$ cat src/rtl/pwm_pkg.sv
// Shared constants for the PWM generator slice.
package pwm_pkg;
   localparam int             PWM_CNT_W        = 8;
   localparam logic [7:0]     DUTY_FULL        = 8'hFF;
   localparam int             PRESCALE_DEFAULT = 12;
endpackage

$ cat src/rtl/pwm_prescaler.sv
// Prescaler for the PWM counter.
// Counts 0..PRESCALE-1 and wraps; tick is high for the one clk in which the
// count equals PRESCALE-1.
// Ports:
//   clk   - system clock
//   rst_n - asynchronous active-low reset
//   tick  - one-clk strobe, once every PRESCALE clk
module pwm_prescaler
   import pwm_pkg::*;
#(
   parameter int PRESCALE = PRESCALE_DEFAULT
) (
   input  logic clk,
   input  logic rst_n,
   output logic tick
);

   localparam int PSC_W = 16;
   localparam logic [PSC_W-1:0] PSC_LAST = PSC_W'(PRESCALE - 1);

   logic [PSC_W-1:0] psc_q;

   assign tick = (psc_q == PSC_LAST);

   always_ff @(posedge clk or negedge rst_n) begin
      if (!rst_n) begin
         psc_q <= '0;
      end else if (tick) begin
         psc_q <= '0;
      end else begin
         psc_q <= psc_q + 1'b1;
      end
   end

endmodule

$ cat src/rtl/pwm_generator.sv
// 16-channel PWM / static output driver sharing one duty value.
// Each out[i] is 0 when disabled, the PWM level when PWM-selected, else 1.
// Outputs are registered (one clk from counter/config change to pin).
// Optional macro PWM_SHADOW_UPDATE_EN: duty, enables and selects are captured
// into shadow registers at the 255->0 counter wrap (and on the first clk after
// reset), so configuration changes only take effect at period boundaries.
// Ports:
//   clk                - system clock
//   rst_n              - asynchronous active-low reset
//   en_reg_out_7_0     - output enable, out[7:0]
//   en_reg_out_15_8    - output enable, out[15:8]
//   en_reg_pwm_7_0     - PWM-mode select, out[7:0]
//   en_reg_pwm_15_8    - PWM-mode select, out[15:8]
//   pwm_duty_cycle     - shared duty value
//   out                - registered drive outputs
module pwm_generator
   import pwm_pkg::*;
#(
   parameter int PRESCALE = PRESCALE_DEFAULT
) (
   input  logic                 clk,
   input  logic                 rst_n,
   input  logic [7:0]           en_reg_out_7_0,
   input  logic [7:0]           en_reg_out_15_8,
   input  logic [7:0]           en_reg_pwm_7_0,
   input  logic [7:0]           en_reg_pwm_15_8,
   input  logic [PWM_CNT_W-1:0] pwm_duty_cycle,
   output logic [15:0]          out
);

   logic                 tick;
   logic                 wrap;
   logic [PWM_CNT_W-1:0] cnt_q;
   logic [15:0]          en_live, sel_live;
   logic [15:0]          en_eff, sel_eff;
   logic [PWM_CNT_W-1:0] duty_eff;
   logic                 pwm_level;
   logic [15:0]          out_d;

   assign en_live  = {en_reg_out_15_8, en_reg_out_7_0};
   assign sel_live = {en_reg_pwm_15_8, en_reg_pwm_7_0};

   pwm_prescaler #(.PRESCALE(PRESCALE)) u_prescaler (
      .clk   (clk),
      .rst_n (rst_n),
      .tick  (tick)
   );

   // Tick on which the counter rolls over 255 -> 0.
   assign wrap = tick && (cnt_q == {PWM_CNT_W{1'b1}});

   always_ff @(posedge clk or negedge rst_n) begin
      if (!rst_n) begin
         cnt_q <= '0;
      end else if (tick) begin
         cnt_q <= cnt_q + 1'b1;
      end
   end

`ifdef PWM_SHADOW_UPDATE_EN
   logic                 load_pending_q;
   logic [15:0]          en_sh_q, sel_sh_q;
   logic [PWM_CNT_W-1:0] duty_sh_q;

   always_ff @(posedge clk or negedge rst_n) begin
      if (!rst_n) begin
         load_pending_q <= 1'b1;
         en_sh_q        <= '0;
         sel_sh_q       <= '0;
         duty_sh_q      <= '0;
      end else begin
         load_pending_q <= 1'b0;
         if (load_pending_q || wrap) begin
            en_sh_q   <= en_live;
            sel_sh_q  <= sel_live;
            duty_sh_q <= pwm_duty_cycle;
         end
      end
   end

   // During the first clk after reset the shadows are still empty, so the
   // live values drive the compare directly; period 0 then uses live config.
   assign en_eff   = load_pending_q ? en_live        : en_sh_q;
   assign sel_eff  = load_pending_q ? sel_live       : sel_sh_q;
   assign duty_eff = load_pending_q ? pwm_duty_cycle : duty_sh_q;
`else
   assign en_eff   = en_live;
   assign sel_eff  = sel_live;
   assign duty_eff = pwm_duty_cycle;
`endif

   always_comb begin
      pwm_level = 1'b0;
      if (duty_eff == DUTY_FULL) begin
         pwm_level = 1'b1;
      end else begin
         pwm_level = (cnt_q < duty_eff);
      end
   end

   assign out_d = en_eff & ((sel_eff & {16{pwm_level}}) | ~sel_eff);

   always_ff @(posedge clk or negedge rst_n) begin
      if (!rst_n) begin
         out <= '0;
      end else begin
         out <= out_d;
      end
   end

endmodule

$ cat config.mk
export PLATFORM = asap7
export DESIGN_NAME = pwm_generator
export DESIGN_NICKNAME = d
export VERILOG_FILES = /design/src/rtl/pwm_pkg.sv /design/src/rtl/pwm_prescaler.sv /design/src/rtl/pwm_generator.sv
export SDC_FILE = /design/constraint.sdc
export NUM_CORES = 1
export LEC_CHECK = 0
export BUFFER_PORTS_ARGS = -buffer_cell BUFx2_ASAP7_75t_R
export CAP_MARGIN = 20
export CORE_MARGIN = 0.75
export CORE_UTILIZATION = 58
export CORNER = TC
export DETAILED_ROUTE_END_ITERATION = 10
export PLACE_DENSITY = 0.95
export SLEW_MARGIN = 20
export SYNTH_ARGS = -nofsm -noshare
export SYNTH_HDL_FRONTEND = slang
export SYNTH_SLANG_ARGS = --single-unit
$ cat constraint.sdc
# times in ps, capacitances in fF
create_clock -name clk -period 610 [get_ports clk]
set_input_delay 91.5 -clock clk [delete_from_list [all_inputs] [get_ports clk]]
set_output_delay 91.5 -clock clk [all_outputs]
set_load 2 [all_outputs]
==> results of run 1 <==
[cell families after synthesis]
| family | Yosys count |
|---|---|
| other cells | 1 |
| compound gates | 44 |
| xor+xnor | 19 |
| fa+ha+maj | 1 |
| flops | 40 |
| simple gates | 63 |
| buf+inv | 44 |
[power breakdown]
part / total [mW] / leakage [nW] / switching [mW] / internal, mW
Clock: 0.0412 / 0.716 / 0.0242 / 0.0170
Combinational: 0.0214 / 19.6 / 0.0105 / 0.0109
Sequential: 0.0546 / 6.53 / 0.000590 / 0.0540
[cell usage after synthesis (all sizes together)]
master     count  share of area
OA211          1         0.0038
XOR2          10          0.052
OAI21          4          0.015
OR4            7          0.023
AO211          1         0.0075
NAND2          2         0.0056
BUF            5          0.012
OA22           2         0.0094
TIEHI          1         0.0014
AO21          17          0.048
AND2           5          0.014
DFFASRHQN     40           0.49
INV           39          0.055
MAJ            1         0.0042
OR3            6          0.017
AND4           7          0.023
OA21          17          0.056
OR2            3         0.0085
NOR2           5          0.014
OR5            3          0.011
AND3          20          0.056
NAND3          2          0.010
AND5           3          0.011
AOI21          2         0.0075
XNOR2          9          0.046
[routing by layer]
layer / share of wire / track usage / up-vias
M7: 0 / 0 / -
M6: 0 / 0 / 0
M5: 0.049 / 0.0419 / 0
M4: 0.11 / 0.0234 / 40
M3: 0.52 / 0.203 / 164
M2: 0.32 / 0.196 / 1238
M1: - / - / 869
[cell type report]
class,count,area (sq um)
Clock buffer,8,0.685
Tap cell,52,1.52
Sequential cell,40,15.2
Multi-Input combinational cell,127,13.8
Fill cell,249,12.4
Inverter,39,1.71
Timing Repair Buffer,57,4.16
Tie cell,40,1.75
[layout by cell type, fill, tap and decap left out]
cell	netlist	layout
OR2x2	3	3
AOI21x1	2	2
NAND2x1	2	2
AND3x1	20	20
AND4x1	7	7
AO211x2	1	1
AND2x2	5	5
OA211x2	1	1
XNOR2x2	9	9
OA21x2	17	17
OAI21x1	4	4
XOR2x2	10	10
AND5x1	3	3
OA22x2	2	2
NOR2x1	5	5
OR3x1	6	6
DFFASRHQNx1	40	40
INVx1	39	39
OR5x1	3	3
NAND3x1	2	2
TIEHIx1	1	40
OR4x1	7	7
BUFx8	0	1
MAJx2	1	1
AO21x1	17	17
BUFx2	5	64
[flip-flops by register name, indices dropped and copies added (netlist names)]
name               count
u_prescaler.psc_q     16
out                   16
cnt_q                  8
[worst max-delay path by stage]
stage	from	end	cells past startpoint
after floorplan	u_prescaler.psc_q[1]$_DFF_PN0_	u_prescaler.psc_q[13]$_DFF_PN0_	4
after global placement	pwm_duty_cycle[5]	out[11]$_DFF_PN0_	5
after detailed placement	pwm_duty_cycle[3]	out[0]$_DFF_PN0_	5
after CTS	u_prescaler.psc_q[1]$_DFF_PN0_	u_prescaler.psc_q[13]$_DFF_PN0_	4
after global routing	u_prescaler.psc_q[1]$_DFF_PN0_	u_prescaler.psc_q[13]$_DFF_PN0_	4
final	u_prescaler.psc_q[1]$_DFF_PN0_	u_prescaler.psc_q[13]$_DFF_PN0_	4
[worst register-to-register path: cells and delay by family, from the launching register on]
family | cells | stage delay (ps)
xor gates and xnor gates | 1 | 35
DFF | 1 | 84
and+or+nand+nor | 3 | 168
[metrics by stage]
stage	hold WS, ps	instances
final	63.7	363
after global routing	63.3	363
after CTS	62.8	363
after detailed placement	62.2	355
after global placement	61.9	355
after floorplan	59.0	251
==> flow_summary.ini, run 1 <==
[worst_setup_path]
crit_family = simple AND/OR/NAND/NOR gates
critPathKind = reg2reg
start_kind = flop
path_max_fanout = 5
crit_chain = OR5x1, OR4x1, OR4x1, XOR2x2
path_buf_inv = 0
cpMostUsedCell = OR4x1
reg2reg_depth = 4
cpMaxStageDelayCell = DFFASRHQNx1
r2r_slack_ps = 309
critical_path_required_ps = 648
cp-end-kind = flop
slowest_delay_ps = 84
r2r_start = u_prescaler.psc_q[1]$_DFF_PN0_
r2r_end = u_prescaler.psc_q[13]$_DFF_PN0_
crit_arrival_ps = 339

[global_route]
grt_overflow = 0
grt_max_degree = 41
grt_pass1_wl_um = 942
grt_usage = 0.0954
grt_pass1_vias = 2226

[sta]
post-route-period-util = 0.493
timing.fmax_mhz = 3330
finalHoldViolCount = 0
final.setup.tns_ps = 0
slew_violations = 0
setup_ws_ps = 309
setup_violations = 0
skew_ps = 6.18
slew-limit-headroom = 0.456
rsz0062_at_grt = false
fin_crit_ps = 301
worst_pin_slew_ps = 174

[power]
p_leak_nw = 26.8
p_total_uw = 117
ir_drop_mv = 0.905
powerDensity_nw_per_um2 = 3020

[clock_network]
root_buffer = BUFx2
cts_sinks = 40
clk_latency_ps = 54
hold_buffers = 0
post_cts_resized = 0
path_clk_slew_ps = 34
cts_tree = done
clock_path_buffers = 2
htree_levels = 2
cts_buffers = 5
cts_setup_buffers = 0

[synth]
yosys.cell_types.count = 25
synth_area_per_cell_sq_um = 0.146
seq_area_frac_synth = 0.488
synth_fa_ha_area_frac = 0.00423
synth_compound_area_frac = 0.147
netlist_instances = 212
ys_ff_latch = 40
synth_simple_gate_area_frac = 0.194
synth_comb_area_leader = simple AND/OR/NAND/NOR gates
synth_area_sq_um = 31.1
synth_xor_area_frac = 0.0981
yosysWarnings = 1

[hold_path]
min_from = u_prescaler.psc_q[0]$_DFF_PN0_
hp-class = reg2reg
min_to = u_prescaler.psc_q[0]$_DFF_PN0_
holdPathStages = 0

[floorplanning]
die-height_um = 8.82
pin_count = 58
start_util = 0.607
chipWidth_um = 8.82
core-area_sq_um = 51.2
placementRows = 26
dieArea_sq_um = 77.7

[finish]
nNetsFinal = 352
areaGrowthSynthToFinish_pct = 24.8
drive_above_1_share = 0.367
final_area_sq_um = 38.8
finish.utilization = 0.757
diodes = 0

[route]
num_vias = 2311
finalWirelength_um = 576
viasPerCell = 6.37
ant_nets = 0
drc = 0
drt_iter0_markers = 57
m3_length_um = 300
wl_per_cell_um = 1.59
routedLengthm2_um = 187
dr.pass1.iters = 2
dr_wl_m4_um = 61

[placed_design]
numPortBuffers = 57
gp_congestion = 0.600
dp_slack_ps = 299
placed_area_sq_um = 38.1
dp_hpwl_um = 443

[outcome]
status = finished, final reports clean

[flow_run]
cap_viol_max_count = 0
(Power assumes the default switching activity.)
==> run 2, diff against run 1 <==
--- a/config.mk
+++ b/config.mk
@@ -8,10 +8,10 @@
 export BUFFER_PORTS_ARGS = -buffer_cell BUFx2_ASAP7_75t_R
 export CAP_MARGIN = 20
 export CORE_MARGIN = 0.75
-export CORE_UTILIZATION = 58
+export CORE_UTILIZATION = 54
 export CORNER = TC
 export DETAILED_ROUTE_END_ITERATION = 10
-export PLACE_DENSITY = 0.95
+export PLACE_DENSITY = 0.91
 export SLEW_MARGIN = 20
 export SYNTH_ARGS = -nofsm -noshare
 export SYNTH_HDL_FRONTEND = slang
==> constraint.sdc (replaced) <==
# times in ps, capacitances in fF
create_clock -name clk -period 290 [get_ports clk]
set_input_delay 43.5 -clock clk [delete_from_list [all_inputs] [get_ports clk]]
set_output_delay 43.5 -clock clk [all_outputs]
set_load 2 [all_outputs]
==> flow_summary.ini, run 2 (synthesized netlist as in run 1, its figures left out) <==
[finish]
drive_above_1_share = 0.386
layout_common_cells = BUFx2 (62), DFFASRHQNx1 (40), TIEHIx1 (40)
diodes = 0
areaGrowthSynthToFinish_pct = 28.6
top_regs = out: 16 flops, u_prescaler.psc_q: 16 flops, cnt_q: 8 flops
fillers = 261
nNetsFinal = 362
final_common_cell = BUFx2

[sta]
slew_violations = 0
setup_ws_ps = 4.90
worst_pin_slew_ps = 173
rsz0062_at_grt = false
timing.fmax_mhz = 3510
setup_violations = 0
final.setup.tns_ps = 0
post-route-period-util = 0.983
slew-limit-headroom = 0.460
fin_crit_ps = 285
skew_ps = 6.08
finalHoldViolCount = 0

[worst_setup_path]
critical_path_required_ps = 327
r2r_start = u_prescaler.psc_q[4]$_DFF_PN0_
r2r_slack_ps = 5
start_kind = flop
crit_arrival_ps = 322
reg2reg_depth = 4
path_max_fanout = 4
cpMostUsedCell = OR4x1
crit_path_end = u_prescaler.psc_q[13]$_DFF_PN0_
crit_start = u_prescaler.psc_q[4]$_DFF_PN0_
crit_chain = OR5x1, OR4x1, OR4x1, XOR2x2
cpMaxStageDelayCell = DFFASRHQNx1
slowest_delay_ps = 72
cp-end-kind = flop
r2r_end = u_prescaler.psc_q[13]$_DFF_PN0_
critPathKind = reg2reg

[route]
finalWirelength_um = 571
drt_iter0_markers = 60
dr.pass1.iters = 4
num_vias = 2289
ant_nets = 0
viasPerCell = 6.10
wl_per_cell_um = 1.52
drc = 0

[power]
p_int_uw = 194
powerDensity_nw_per_um2 = 6750
power.switching_uw = 75.2
p_seq_frac = 0.426
p_leak_nw = 29.4
clockPowerShare = 0.408
switching_share = 0.279
ir_drop_mv = 2.57
combPwrFrac = 0.166

[clock_network]
cts_tree = done
clock_path_buffers = 2
path_clk_slew_ps = 36
cts_sinks = 40
clk_latency_ps = 54
cts_buffers = 5
htree_levels = 2
root_buffer = BUFx2

[global_route]
grt_usage = 0.0945
grt_pass1_vias = 2277
grt_pass1_wl_um = 967
grt_overflow = 0
grt_max_degree = 41

[floorplanning]
die-height_um = 9.08
start_util = 0.563
core-area_sq_um = 55.1
placementRows = 27
pin_count = 58
dieArea_sq_um = 82.5
chipWidth_um = 9.08

[placed_design]
dp_slack_ps = 10.1
dp_hpwl_um = 451
gp_congestion = 0.564
numPortBuffers = 57

[hold_path]
hp-class = in2async

[outcome]
status = finished, final reports clean

[flow_run]
cap_viol_max_count = 0
==> run 2: cell types whose count changed in the layout (fill, tap and decap cells not counted) <==
cell and delta:
BUFx10 +2, BUFx3 +10, BUFx2 -2
==> run 2: worst min path at each step <==
stage / from / endpoint / slack [ps] / cells after the start
2_1_floorplan: rst_n / cnt_q[0]$_DFFE_PN0P_ / 22 / 0
3_3_place_gp: u_prescaler.psc_q[0]$_DFF_PN0_ / u_prescaler.psc_q[0]$_DFF_PN0_ / 70 / 1
3_5_place_dp: u_prescaler.psc_q[0]$_DFF_PN0_ / u_prescaler.psc_q[0]$_DFF_PN0_ / 74 / 1
4_1_cts: en_reg_out_7_0[6] / out[6]$_DFF_PN0_ / 16 / 3
5_1_grt: en_reg_out_7_0[6] / out[6]$_DFF_PN0_ / 13 / 3
6_report: rst_n / out[15]$_DFF_PN0_ / 13 / 1
==> run 2: what timing repair did <==
item                                    in CTS  in global routing
endpoints found under the setup margin       0                  2
setup buffers                                0                  1
gates resized for setup                      0                  0
hold buffers                                 0                  0
==> run 2: worst max-delay path: cells and delay by family, from the launching register on <==
family        cells  cell delay, ps
simple gates      3             162
xor+xnor          1              35
flops             1              72
==> run 2: per-stage QoR <==
| step | util | hold WS (ps) | cells | area, sq um | total power, mW |
|---|---|---|---|---|---|
| after floorplan | - | 22.3 | 251 | 32.8 | 0.143 |
| after global placement | 0.706 | 69.8 | 366 | 38.9 | 0.163 |
| after detailed placement | 0.706 | 73.9 | 366 | 38.9 | 0.163 |
| after CTS | 0.723 | 15.6 | 374 | 39.9 | 0.269 |
| after global routing | 0.725 | 13.0 | 375 | 39.9 | 0.276 |
| final | 0.725 | 13.4 | 375 | 39.9 | 0.270 |
==> run 2: final cells by class <==
cell class | instances | area (sq um) | share of cell area
Tap cell | 54 | 1.57 | 0.0394
Inverter | 39 | 1.71 | 0.0427
Tie cell | 40 | 1.75 | 0.0438
Sequential cell | 40 | 15.2 | 0.380
Multi-Input combinational cell | 127 | 13.8 | 0.345
Clock buffer | 8 | 0.948 | 0.0237
Timing Repair Buffer | 67 | 5.03 | 0.126
==> run 2: routing by layer <==
metal,wire [um],up-vias,track usage
M1,-,889,-
M2,179,1208,0.192
M3,301,149,0.205
M4,61,43,0.0243
M5,29,0,0.0401
M6,0,0,0
M7,0,-,0
==> run 2: power groups by stage <==
stage	Combinational (mW)	Clock [mW]	Sequential, mW
after floorplan	0.0240	0	0.119
after global placement	0.0438	0	0.119
after detailed placement	0.0445	0	0.119
after CTS	0.0446	0.109	0.115
after global routing	0.0475	0.114	0.115
final	0.0447	0.110	0.115
==> run 3, diff against run 2 <==
--- a/config.mk
+++ b/config.mk
@@ -10,6 +10,7 @@
 export CORE_MARGIN = 0.75
 export CORE_UTILIZATION = 54
 export CORNER = TC
+export CTS_CLUSTER_DIAMETER = 15
 export DETAILED_ROUTE_END_ITERATION = 10
 export PLACE_DENSITY = 0.91
 export SLEW_MARGIN = 20
==> constraint.sdc (replaced) <==
# times in ps, capacitances in fF
create_clock -name clk -period 290 [get_ports clk]
set_input_delay 29 -clock clk [delete_from_list [all_inputs] [get_ports clk]]
set_output_delay 29 -clock clk [all_outputs]
set_load 2 [all_outputs]
==> flow_summary.ini, run 3 (synthesized netlist as in run 1, its figures left out) <==
[worst_setup_path]
cpMostUsedCell = OR4x1
crit_family = simple AND/OR/NAND/NOR gates
crit_chain = OR5x1, OR4x1, OR4x1, XOR2x2
slowest_delay_ps = 69
cpMaxStageDelayCell = DFFASRHQNx1
start_kind = flop
cp-end-kind = flop
critPathKind = reg2reg
path_buf_inv = 0
critical_path_required_ps = 327
path_max_fanout = 4
crit_arrival_ps = 321

[route]
finalWirelength_um = 574
ant_nets = 0
drt_iter0_markers = 65
num_vias = 2293
viasPerCell = 5.96
drc = 0
dr.pass1.iters = 3
wl_per_cell_um = 1.49

[global_route]
grt_max_degree = 41
grt_pass1_vias = 2130
grt_usage = 0.0884
grt_pass1_wl_um = 911
grt_overflow = 0

[flow_run]
cap_viol_max_count = 0

[sta]
timing.fmax_mhz = 3530
slew_violations = 0
worst_pin_slew_ps = 176
post-route-period-util = 0.978
rsz0062_at_grt = false
finalHoldViolCount = 0
fin_crit_ps = 284
setup_ws_ps = 6.39
final.setup.tns_ps = 0
skew_ps = 5.90
setup_violations = 0
slew-limit-headroom = 0.449

[floorplanning]
die-height_um = 9.08
dieArea_sq_um = 82.5
pin_count = 58
placementRows = 27
chipWidth_um = 9.08
start_util = 0.563
core-area_sq_um = 55.1

[finish]
multi_input_area_sq_um = 13.8
diodes = 0
areaGrowthSynthToFinish_pct = 30.2
drive_above_1_share = 0.405
nNetsFinal = 372
final_area_sq_um = 40.4
finish.utilization = 0.734
fillers = 254
final_common_cell = BUFx2
seqCellArea_sq_um = 15.2
layout_common_cells = BUFx2 (73), DFFASRHQNx1 (40), TIEHIx1 (40)
top_regs = out: 16 flops, u_prescaler.psc_q: 16 flops, cnt_q: 8 flops

[clock_network]
root_buffer = BUFx2
cts_buffers = 5
post_cts_resized = 0
clock_path_buffers = 2
cts_sinks = 40
clk_latency_ps = 54
path_clk_slew_ps = 35
htree_levels = 2
cts_tree = done

[power]
p_leak_nw = 29.6
powerDensity_nw_per_um2 = 6210
p_total_uw = 251
ir_drop_mv = 2.03

[outcome]
status = finished, final reports clean

[placed_design]
placed_area_sq_um = 38.9
numPortBuffers = 57
dp_hpwl_um = 433
dp_slack_ps = 9.56
gp_congestion = 0.564

[hold_path]
hp-class = in2async
[run 3: cell count changes in the layout (fill, tap and decap cells not counted), sizes merged]
cell and delta:
BUF +9, INV +1
[run 3: power breakdown]
group          leakage (nW)  switching [mW]  total [mW]  internal [mW]
Combinational          22.3          0.0225      0.0472         0.0246
Sequential             6.53         0.00126       0.115          0.114
Clock                 0.793          0.0526      0.0893         0.0368
[run 3: path summary, 6_finish.rpt]
kind                                                     start                               to  slack (ps)  cells after the start
min in group clk                            en_reg_out_15_8[4]                out[12]$_DFF_PN0_           4                      3
worst max-delay path            u_prescaler.psc_q[1]$_DFF_PN0_  u_prescaler.psc_q[13]$_DFF_PN0_           6                      4
worst min register to register  u_prescaler.psc_q[0]$_DFF_PN0_   u_prescaler.psc_q[0]$_DFF_PN0_          74                      1
worst max register to register  u_prescaler.psc_q[1]$_DFF_PN0_  u_prescaler.psc_q[13]$_DFF_PN0_           6                      4
worst min-delay path                                     rst_n                out[15]$_DFF_PN0_           3                      1
max in group asynchronous                                rst_n  u_prescaler.psc_q[11]$_DFF_PN0_         251                      1
[run 3: layout make-up]
class	count	share of cell area
flip-flops and latches	40	0.375
multi-input cells	127	0.341
repair buffers	77	0.142
tie cells	40	0.0433
inverters	39	0.0422
well taps	54	0.0389
clock buffers	7	0.0159
clock inverters	1	0.00180
[run 3: timing repair]
action | 4_1_cts | 5_1_grt
hold endpoints to repair | 0 | 10
setup buffers | 0 | 1
endpoints found under the setup margin | 0 | 1
hold buffers | 0 | 10
[run 3: stage by stage]
stage                     hold WS [ps]  cells
after global routing             0.777    385
after detailed placement          66.7    366
after floorplan                   7.84    251
final                             2.74    385
after global placement            65.4    366
after CTS                         1.87    374
[run 3: metal layers]
metal	vias up	share of wire	routed length [um]	global-route usage
M6	0	0	0	0
M4	36	0.094	54	0.0243
M3	128	0.52	301	0.178
M7	-	0	0	0
M1	909	-	-	-
M2	1220	0.33	191	0.192
M5	0	0.047	27	0.0390
